$ cat src/rtl/quantum_pkg.sv
// quantum_pkg: shared constants and FSM state type for the quantum register bank arbiter
package quantum_pkg;
  localparam int QR_DW = 16;
  localparam logic [QR_DW-1:0] QR_RW_BASE = 16'h0000;
  localparam logic [QR_DW-1:0] QR_RO_BASE = 16'h0020;
  localparam logic [QR_DW-1:0] QR_END = 16'h0040;
  typedef enum logic [1:0] {IDLE, ISSUE, COMMIT, DONE} state_t;
endpackage

$ cat src/rtl/rr_pick.sv
// rr_pick: combinational round-robin picker, first set request at or above i_ptr with wrap
module rr_pick #(
  parameter int N = 2,
  parameter int IW = $clog2(N)
) (
  input  logic [N-1:0]  i_req,
  input  logic [IW-1:0] i_ptr,
  output logic [N-1:0]  o_gnt,
  output logic [IW-1:0] o_idx,
  output logic          o_any
);
  always_comb begin
    o_idx = '0;
    for (int k = N - 1; k >= 0; k--)
      if (i_req[(int'(i_ptr) + k) % N]) o_idx = IW'((int'(i_ptr) + k) % N);
    o_any = |i_req;
    o_gnt = o_any ? (N'(1) << o_idx) : '0;
  end
endmodule

$ cat src/rtl/quantum_arb.sv
// quantum_arb: round-robin arbiter sharing the quantum register bank's two-cycle bus port
module quantum_arb
  import quantum_pkg::*;
#(
  parameter int N = 2
) (
  input  logic              clk,
  input  logic              rst,
  input  logic [N-1:0]      req,
  input  logic [N-1:0]      we,
  input  logic [N*16-1:0]   addr,
  input  logic [N*16-1:0]   wdata,
  output logic [N-1:0]      ack,
  output logic              err,
  output logic [QR_DW-1:0] rdata,
  output logic              m_hsel,
  output logic              m_hwrite,
  output logic [31:0]       m_haddr,
  output logic [31:0]       m_hwdata,
  input  logic [31:0]       m_hrdata
);
  localparam int IW = $clog2(N);
  state_t r_state, w_next;
  logic [IW-1:0] r_ptr, w_idx, w_ptr_next;
  logic [N-1:0] r_win_oh, w_req, w_gnt;
  logic r_we, r_err, w_any, w_go, w_unused;
  logic [QR_DW-1:0] r_addr, r_wdata, r_rdata;

  // The winner's req is still high during DONE, so mask it out of the re-arbitration.
  rr_pick #(.N(N), .IW(IW)) u_pick (
    .i_req(w_req),
    .i_ptr(r_ptr),
    .o_gnt(w_gnt),
    .o_idx(w_idx),
    .o_any(w_any)
  );

  always_comb begin
    w_req = (r_state == DONE) ? (req & ~r_win_oh) : req;
    w_go = ((r_state == IDLE) || (r_state == DONE)) && w_any;
    w_ptr_next = (w_idx == IW'(N - 1)) ? '0 : w_idx + IW'(1);
    w_next = (r_state == ISSUE) ? COMMIT : (r_state == COMMIT) ? DONE : w_go ? ISSUE : IDLE;
  end

  always_ff @(posedge clk) begin
    if (rst) begin
      r_state <= IDLE;
      r_ptr <= '0;
      r_win_oh <= '0;
      r_we <= 1'b0;
      r_addr <= '0;
      r_wdata <= '0;
      r_rdata <= '0;
      r_err <= 1'b0;
    end else begin
      r_state <= w_next;
      if (w_go) begin
        r_ptr <= w_ptr_next;
        r_win_oh <= w_gnt;
        r_we <= we[w_idx];
        r_addr <= addr[16*w_idx +: 16];
        r_wdata <= wdata[16*w_idx +: 16];
      end
      if (r_state == COMMIT) begin
        r_rdata <= m_hrdata[QR_DW-1:0];
        r_err <= (r_addr >= QR_END) || (r_we && (r_addr >= QR_RO_BASE));
      end
    end
  end

  assign w_unused = ^m_hrdata[31:16];
  assign ack = (r_state == DONE) ? r_win_oh : '0;
  assign err = (r_state == DONE) && r_err;
  assign rdata = r_rdata;
  assign m_hsel = (r_state == ISSUE);
  assign m_hwrite = (r_state == ISSUE) && r_we;
  assign m_haddr = {16'h0000, r_addr[15:2], 2'b00};
  assign m_hwdata = {16'h0000, r_wdata};
endmodule

$ cat config.mk
export PLATFORM = ihp-sg13g2
export DESIGN_NAME = quantum_arb
export DESIGN_NICKNAME = d
export VERILOG_FILES = /design/src/rtl/quantum_pkg.sv /design/src/rtl/rr_pick.sv /design/src/rtl/quantum_arb.sv
export SDC_FILE = /design/constraint.sdc
export NUM_CORES = 1
export LEC_CHECK = 0
export BUFFER_PORTS_ARGS = -buffer_cell sg13g2_buf_2
export CAP_MARGIN = 20
export CELL_PAD_IN_SITES_DETAIL_PLACEMENT = 1
export CELL_PAD_IN_SITES_GLOBAL_PLACEMENT = 2
export CORE_AREA = 22 22 167 170
export DETAILED_ROUTE_END_ITERATION = 10
export DIE_AREA = 0 0 189 192
export HOLD_SLACK_MARGIN = 0.03
export PLACE_DENSITY = 0.77
export SLEW_MARGIN = 20
export SYNTH_ARGS = -nofsm -noshare
export SYNTH_HDL_FRONTEND = slang
export SYNTH_SLANG_ARGS = --single-unit
$ cat constraint.sdc
create_clock -name clk -period 1.5 [get_ports clk]
set_input_delay 0.225 -clock clk [delete_from_list [all_inputs] [get_ports clk]]
set_output_delay 0.225 -clock clk [all_outputs]
set_load 0.02 [all_outputs]
==> flow_metrics.tcl, run 1 <==
set metrics [dict create \
    outcome "finished clean" \
    period_share_pct 91.1 \
    start_kind "flop" \
    overflow 0 \
    avgRoutedWirePerCell_um 26.6 \
    fin_skew_ns 0.00370 \
    cts_buffers 9 \
    synth.yosys.seq_area_share_pct 46.7 \
    slew_headroom_pct 89.0 \
    crit_fanout 8 \
    final_nets 665 \
    grt_max_degree 9 \
    end_kind "flop" \
    slew_violations 0 \
    pin_count 187 \
    rsz0062_at_grt "true" \
    core_sq_mm 0.0208 \
    vdd_ir_drop_max_mv 3.18 \
    first_pass_iters 4 \
    max_freq_mhz 732 \
    initial_utilization_pct 26.8 \
    finalSetupViolCount 0 \
    ys_warn_count 1 \
    die_x_um 189 \
    clock_path_buffers 2 \
    drtIter0Drc 114 \
    grt_use_total_pct 5.63 \
    synth.cell_area_sq_mm 0.00556 \
    gp_congestion 0.564 \
    drv_fanout 0 \
    power.density_mw_per_mm2 495 \
    drv_cap 0 \
    arrival_ns 1.41 \
    hold_slack_ns 0.197 \
    diodes 0 \
    ant_nets 0 \
    finalNonFillerCells 564 \
    antenna_found_initial 0 \
    die_h_um 192 \
    taps 0 \
    grt_pass1_vias 3048 \
    hold_path_class "input port to flop" \
    leakage_uw 0.818 \
    layout_commonest_cell "buf_2" \
    worstSetupPathType "flop to flop" \
    cts_tree "built" \
    dp.cells 550 \
    synth_cell_types 27 \
    areaGrowthSynthToFinish_pct 32.7 \
    postCtsHoldBufs 0 \
    worst_ep_required_time_ns 1.55 \
    wl_mm 15.0 \
    hold_viol_final 0 \
    viasPerCell 4.56 \
    synth-seq-cells 53 \
    fin_ws_ns 0.133 \
    tightest_slew_ns 0.276 \
    timing.final.crit_period_ns 1.37 \
    dp_hpwl_mm 12.8 \
    layout_common_cells "buf_2 (140), nand2_1 (89), dfrbpq_1 (53), tiehi (53), inv_1 (41)" \
    place_ws_ns 0.0846 \
    avgSynthCellArea_sq_um 15.6 \
    clk_pin_slew_ns 0.03 \
    worstReg2RegStart "r_state[0]" \
    design.die.area_sq_mm 0.0363 \
    final_layout_size_suffix_gt1_share_pct 34.2 \
    dominantRegCellSynth "dfrbpq_1" \
    route.vias.total 2570 \
    portBuffers 132 \
    cts.sinks 53 \
    stdcell_area_sq_mm 0.00738 \
    crit_start "r_state[0]" \
    drc 0 \
    postSynthCellCount 357 \
    htree_levels 3 \
    min_from "rst" \
    fp-row-count 38 \
    cts_root_buf "buf_8" \
    clock_latency_ns 0.18 \
    placed_area_sq_mm 0.00713 \
    grt_pass1_wl_mm 22.6 \
]
-- worst paths after layout --
path | slack [ns] | endpoint | cells past startpoint
max | 0.13 | r_wdata[14] | 7
min | 0.20 | r_wdata[1] | 2
max reg2reg | 0.13 | r_wdata[14] | 7
min reg2reg | 0.30 | rdata[6] | 2
-- report_power, final --
group	total, uW	internal, uW	switching [uW]
combinational	720	332	388
sequential	2120	2070	49.6
clock	807	448	358
-- critical path: stages, from the launching register on --
cell      delay [ns]
dfrbpq_1        0.26
nand3_1         0.16
a221oi_1        0.21
buf_1           0.18
buf_2           0.16
nand2_1         0.07
mux2_1          0.13
a21oi_2         0.07
-- per-layer routing --
metal	part of all wire, %	routed length [um]	vias up	global-route usage (%)
Metal1	-	-	1463	-
Metal4	0.35	52	0	0
Metal3	46	6850	6	9.26
Metal5	0	0	-	0
Metal2	54	8110	1101	13.8
-- timing repair --
action                                  CTS  global route
setup buffers                             0             2
endpoints found under the setup margin    0            23
gates resized for setup                   0             1
-- cell type report --
type	count	area, sq um
fillers	1556	13400
flip-flops and latches	53	2600
multi-input cells	209	2210
repair buffers	165	1510
tie cells	87	631
clock buffers	9	212
inverters	38	207
clock inverters	3	16.3
-- per-stage QoR --
| stage | setup TNS [ns] | total power [uW] | utilization, % |
|---|---|---|---|
| 2_1_floorplan | 0 | 2650 | - |
| 6_report | 0 | 3650 | 35.6 |
| 3_5_place_dp | 0 | 2870 | 34.4 |
| 4_1_cts | 0 | 3710 | 35.5 |
| 3_3_place_gp | 0 | 2860 | 34.4 |
| 5_1_grt | -0.0271 | 3840 | 35.6 |
-- cell usage after synthesis (2+ instances only) --
| cell type | number | area (sq um) |
|---|---|---|
| nand2_1 | 89 | 646 |
| dfrbpq_1 | 53 | 2600 |
| buf_1 | 43 | 312 |
| inv_1 | 38 | 207 |
| mux2_1 | 31 | 562 |
| a21oi_2 | 30 | 435 |
| a21oi_1 | 24 | 218 |
| nand2_2 | 7 | 76.2 |
| buf_2 | 5 | 45.4 |
| buf_8 | 5 | 118 |
| nor2_1 | 5 | 36.3 |
| and2_1 | 4 | 36.3 |
| o21ai_1 | 4 | 36.3 |
| a221oi_1 | 2 | 29.0 |
| nand2b_1 | 2 | 18.1 |
| nor2b_1 | 2 | 18.1 |
| nor4_1 | 2 | 21.8 |
| or2_1 | 2 | 18.1 |
-- cells by family (layout without fill, tap and decap cells) --
family	Yosys count	after routing	synth area share, %
flops	53	53	46.7
buf+inv	93	215	13.3
compound gates	60	60	12.9
simple gates	118	118	16.7
other cells	2	87	0.261
mux	31	31	10.1
-- registers in the layout, indices dropped and copies added (netlist names) --
| register | flops |
|---|---|
| r_we | 1 |
| r_wdata | 16 |
| r_addr | 14 |
| r_err | 1 |
| r_ptr | 1 |
| rdata | 16 |
| r_win_oh | 2 |
| r_state | 2 |
Note: power is estimated with default switching activity, not from simulation.
==> inputs of run 2 (changes only) <==
--- a/config.mk
+++ b/config.mk
@@ -9,9 +9,9 @@
 export CAP_MARGIN = 20
 export CELL_PAD_IN_SITES_DETAIL_PLACEMENT = 1
 export CELL_PAD_IN_SITES_GLOBAL_PLACEMENT = 2
-export CORE_AREA = 22 22 167 170
+export CORE_AREA = 18 18 163 166
 export DETAILED_ROUTE_END_ITERATION = 10
-export DIE_AREA = 0 0 189 192
+export DIE_AREA = 0 0 181 184
 export HOLD_SLACK_MARGIN = 0.03
 export PLACE_DENSITY = 0.77
 export SLEW_MARGIN = 20
==> flow_metrics.tcl, run 2 (same netlist as run 1, synthesis figures left out) <==
set metrics [dict create \
    outcome "finished clean" \
    end_kind "flop" \
    avgRoutedWirePerCell_um 25.3 \
    max_freq_mhz 740 \
    layout_commonest_cell "buf_2" \
    wl_mm 14.3 \
    drc 0 \
    overflow 0 \
    die_x_um 181 \
    start_kind "flop" \
    pin_count 187 \
    die_h_um 184 \
    slew_violations 0 \
    tightest_slew_ns 0.268 \
    drv_fanout 0 \
    crit_fanout 8 \
    grt_use_total_pct 5.75 \
    clock_path_buffers 2 \
    layout_common_cells "buf_2 (143), nand2_1 (89), dfrbpq_1 (53), tiehi (53), inv_1 (41)" \
    ant_nets 0 \
    worst_ep_required_time_ns 1.55 \
    slew_headroom_pct 89.3 \
    final_layout_size_suffix_gt1_share_pct 34.7 \
    finalNonFillerCells 565 \
    wl_metal2_mm 7.92 \
    place_ws_ns 0.0830 \
    fp-row-count 38 \
    dr_wl_metal4_um 15 \
    clock_latency_ns 0.18 \
    hold_slack_ns 0.219 \
    metal3_length_mm 6.35 \
    cts_tree "built" \
    leakage_uw 0.816 \
    drv_cap 0 \
    taps 0 \
    fin_setup_tns_ns 0 \
    rsz0062_at_grt "false" \
    cts.sinks 53 \
    antenna_found_initial 0 \
    hold_viol_final 0 \
    drtIter0Drc 71 \
    hold_path_class "input port to flop" \
    final_nets 666 \
    route.vias.total 2555 \
    gp_congestion 0.528 \
    dp_hpwl_mm 12.1 \
    timing.final.crit_period_ns 1.35 \
    multi_input_area_sq_mm 0.00221 \
    grt_pass1_vias 2901 \
    diodes 0 \
    power.density_mw_per_mm2 494 \
    cts_buffers 9 \
    stdcell_area_sq_mm 0.00737 \
    top_layer_used "Metal4" \
    fin_ws_ns 0.149 \
    period_share_pct 90.1 \
    core_sq_mm 0.0208 \
    cts_root_buf "buf_8" \
    portBuffers 132 \
    design.die.area_sq_mm 0.0333 \
    arrival_ns 1.40 \
    areaGrowthSynthToFinish_pct 32.6 \
    grt_max_degree 9 \
    worstSetupPathType "flop to flop" \
    initial_utilization_pct 26.8 \
    htree_levels 3 \
    vdd_ir_drop_max_mv 7.65 \
    placed_area_sq_mm 0.00713 \
    fin_skew_ns 0.00222 \
    regArea_sq_mm 0.00260 \
    finalSetupViolCount 0 \
    dp.cells 552 \
    first_pass_iters 4 \
    clk_pin_slew_ns 0.03 \
    viasPerCell 4.52 \
    fillCellCount 1571 \
    grt_pass1_wl_mm 21.1 \
]
[run 2: final timing paths]
check,end,slack (ns),cells past startpoint,startpoint
hold reg to reg,rdata[13],0.30,2,rdata[13]
hold / removal,rdata[13],0.22,3,m_hrdata[13]
setup reg to reg,r_addr[5],0.15,8,r_state[0]
setup / recovery,r_addr[5],0.15,8,r_state[0]
[run 2: report_power, final]
part           switching [uW]  internal [uW]
clock network             352            448
logic                     386            333
registers                48.8           2070
[run 2: final cells by class]
| class | count | area share, % |
|---|---|---|
| Clock inverter | 3 | 0.221 |
| Inverter | 38 | 2.81 |
| Sequential cell | 53 | 35.2 |
| Multi-Input combinational cell | 209 | 29.9 |
| Timing Repair Buffer | 166 | 20.4 |
| Tie cell | 87 | 8.56 |
| Clock buffer | 9 | 2.88 |
[run 2: stage by stage]
step / total power, uW / util [%]
5_1_grt: 3830 / 35.5
3_5_place_dp: 2870 / 34.4
4_1_cts: 3700 / 35.5
3_3_place_gp: 2860 / 34.4
2_1_floorplan: 2650 / -
6_report: 3640 / 35.5
[run 2: critical path: stages, from the launching register on]
cell      delay [ns]
dfrbpq_1        0.26
nand3_1         0.15
a221oi_1        0.17
buf_2           0.12
buf_2           0.11
buf_2           0.14
nand2_1         0.07
mux2_1          0.13
a21oi_2         0.07
[run 2: per-layer routing]
layer,global-route usage [%],vias to the layer above
Metal1,-,1465
Metal2,14.4,1088
Metal3,9.26,2
Metal4,0,0
Metal5,0,-
[run 2: timing repair]
item / CTS / global route
setup buffers: 0 / 1
hold buffers: 0 / 0
resized for setup: 0 / 1
setup endpoints to repair: 0 / 8
endpoints found under the hold margin: 0 / 0
==> inputs of run 3 (changes only) <==
--- a/config.mk
+++ b/config.mk
@@ -9,11 +9,12 @@
 export CAP_MARGIN = 20
 export CELL_PAD_IN_SITES_DETAIL_PLACEMENT = 1
 export CELL_PAD_IN_SITES_GLOBAL_PLACEMENT = 2
-export CORE_AREA = 18 18 163 166
+export CORE_AREA = 20 20 165 168
 export DETAILED_ROUTE_END_ITERATION = 10
-export DIE_AREA = 0 0 181 184
+export DIE_AREA = 0 0 185 188
 export HOLD_SLACK_MARGIN = 0.03
 export PLACE_DENSITY = 0.77
+export RECOVER_POWER = 50
 export SLEW_MARGIN = 20
 export SYNTH_ARGS = -nofsm -noshare
 export SYNTH_HDL_FRONTEND = slang
==> constraint.sdc (replaced) <==
create_clock -name clk -period 1.5 [get_ports clk]
set_input_delay 0.15 -clock clk [delete_from_list [all_inputs] [get_ports clk]]
set_output_delay 0.15 -clock clk [all_outputs]
set_load 0.02 [all_outputs]
==> flow_metrics.tcl, run 3 (same netlist as run 1, synthesis figures left out) <==
set metrics [dict create \
    outcome "finished clean" \
    dp_hpwl_mm 12.4 \
    grt_pass1_wl_mm 22.2 \
    crit_fanout 7 \
    cts_resized 0 \
    grt_max_degree 9 \
    areaGrowthSynthToFinish_pct 30.9 \
    end_kind "flop" \
    pwr-share-clk_pct 22.5 \
    switching_share_pct 22.2 \
    gp_congestion 0.551 \
    grt_use_total_pct 5.80 \
    rsz0062_at_grt "false" \
    hold_path_class "input port to flop" \
    layout_commonest_cell "buf_2" \
    cts_root_buf "buf_8" \
    viasPerCell 4.61 \
    final_nets 665 \
    drv_fanout 0 \
    drc 0 \
    worstSetupPathType "flop to flop" \
    cts_buffers 9 \
    finalSetupViolCount 0 \
    antenna_found_initial 0 \
    fin_setup_tns_ns 0 \
    combPwrFrac_pct 19.3 \
    hold_slack_ns 0.139 \
    max_freq_mhz 731 \
    avgRoutedWirePerCell_um 26.1 \
    initial_utilization_pct 26.8 \
    clock_path_buffers 2 \
    tightest_slew_ns 0.249 \
    start_kind "flop" \
    power.density_mw_per_mm2 501 \
    power_switching_uw 809 \
    timing.final.crit_period_ns 1.37 \
    slew_violations 0 \
    design.die.area_sq_mm 0.0348 \
    diodes 0 \
    leakage_uw 0.816 \
    grt_pass1_vias 3038 \
    die_h_um 188 \
    wl_mm 14.7 \
    vdd_ir_drop_max_mv 11.6 \
    route.vias.total 2600 \
    cts.sinks 53 \
    die_x_um 185 \
    drtIter0Drc 88 \
    first_pass_iters 4 \
    worst_ep_required_time_ns 1.56 \
    portBuffers 132 \
    pin_count 187 \
    seqPwrFrac_pct 58.2 \
    power.internal_uw 2830 \
    core_sq_mm 0.0208 \
    hold_viol_final 0 \
    layout_common_cells "buf_2 (93), nand2_1 (89), buf_1 (69)" \
    clock_latency_ns 0.18 \
    drv_cap 0 \
    htree_levels 3 \
    taps 0 \
    fin_skew_ns 0.00274 \
    slew_headroom_pct 90.1 \
    clk_pin_slew_ns 0.03 \
    arrival_ns 1.43 \
    ant_nets 0 \
    overflow 0 \
    cts_tree "built" \
    period_share_pct 91.3 \
    fp-row-count 38 \
    final_layout_size_suffix_gt1_share_pct 25.7 \
]
==> run 3: power by group through the flow <==
stage / combinational [uW] / clock [uW] / sequential (uW)
3_3_place_gp: 719 / 0 / 2140
4_1_cts: 731 / 862 / 2120
6_report: 703 / 819 / 2120
5_1_grt: 781 / 918 / 2130
2_1_floorplan: 460 / 0 / 2190
3_5_place_dp: 729 / 0 / 2140
==> run 3: layer usage <==
metal | routed length (um) | vias to the layer above | global-route usage [%] | part of all wire (%)
Metal3 | 6470 | 6 | 9.13 | 44
Metal4 | 15 | 0 | 0 | 0.10
Metal2 | 8230 | 1123 | 14.6 | 56
Metal1 | - | 1471 | - | -
Metal5 | 0 | - | 0 | 0
==> run 3: final cells by class <==
type,count,area (sq um)
multi-input cells,209,2210
clock inverters,3,16.3
repair buffers,165,1410
tie cells,87,631
clock buffers,9,212
inverters,38,207
fillers,1582,13500
flip-flops and latches,53,2600
==> run 3: path summary, 6_finish.rpt <==
kind | start | to | slack (ns) | cells after the start
hold / removal | m_hrdata[11] | rdata[11] | 0.14 | 3
setup reg to reg | r_state[1] | r_we | 0.13 | 8
hold reg to reg | rdata[10] | rdata[10] | 0.30 | 2
setup / recovery | r_state[1] | r_we | 0.13 | 8
==> run 3: metrics by stage <==
step / total power, uW / instances / area (sq um) / utilization, % / worst slack [ns]
floorplan: 2650 / 442 / 6180 / - / 0.405
finish: 3640 / 564 / 7280 / 35.1 / 0.131
detailed placement: 2870 / 551 / 7130 / 34.4 / 0.0705
CTS: 3720 / 563 / 7360 / 35.5 / 0.0563
global placement: 2860 / 551 / 7130 / 34.4 / 0.0836
global route: 3830 / 564 / 7280 / 35.1 / 0.0171
==> run 3: timing repair <==
item | in CTS | in global routing
setup endpoints to repair | 0 | 15
hold buffers | 0 | 0
setup buffers | 0 | 1
==> run 3: critical path, stage by stage, from the launching register on <==
cell and delay, ns:
dfrbpq_1 0.23, nand3_1 0.17, a221oi_1 0.17, buf_2 0.12
buf_4 0.13, buf_1 0.13, nand2_1 0.09, mux2_1 0.14
a21oi_2 0.06
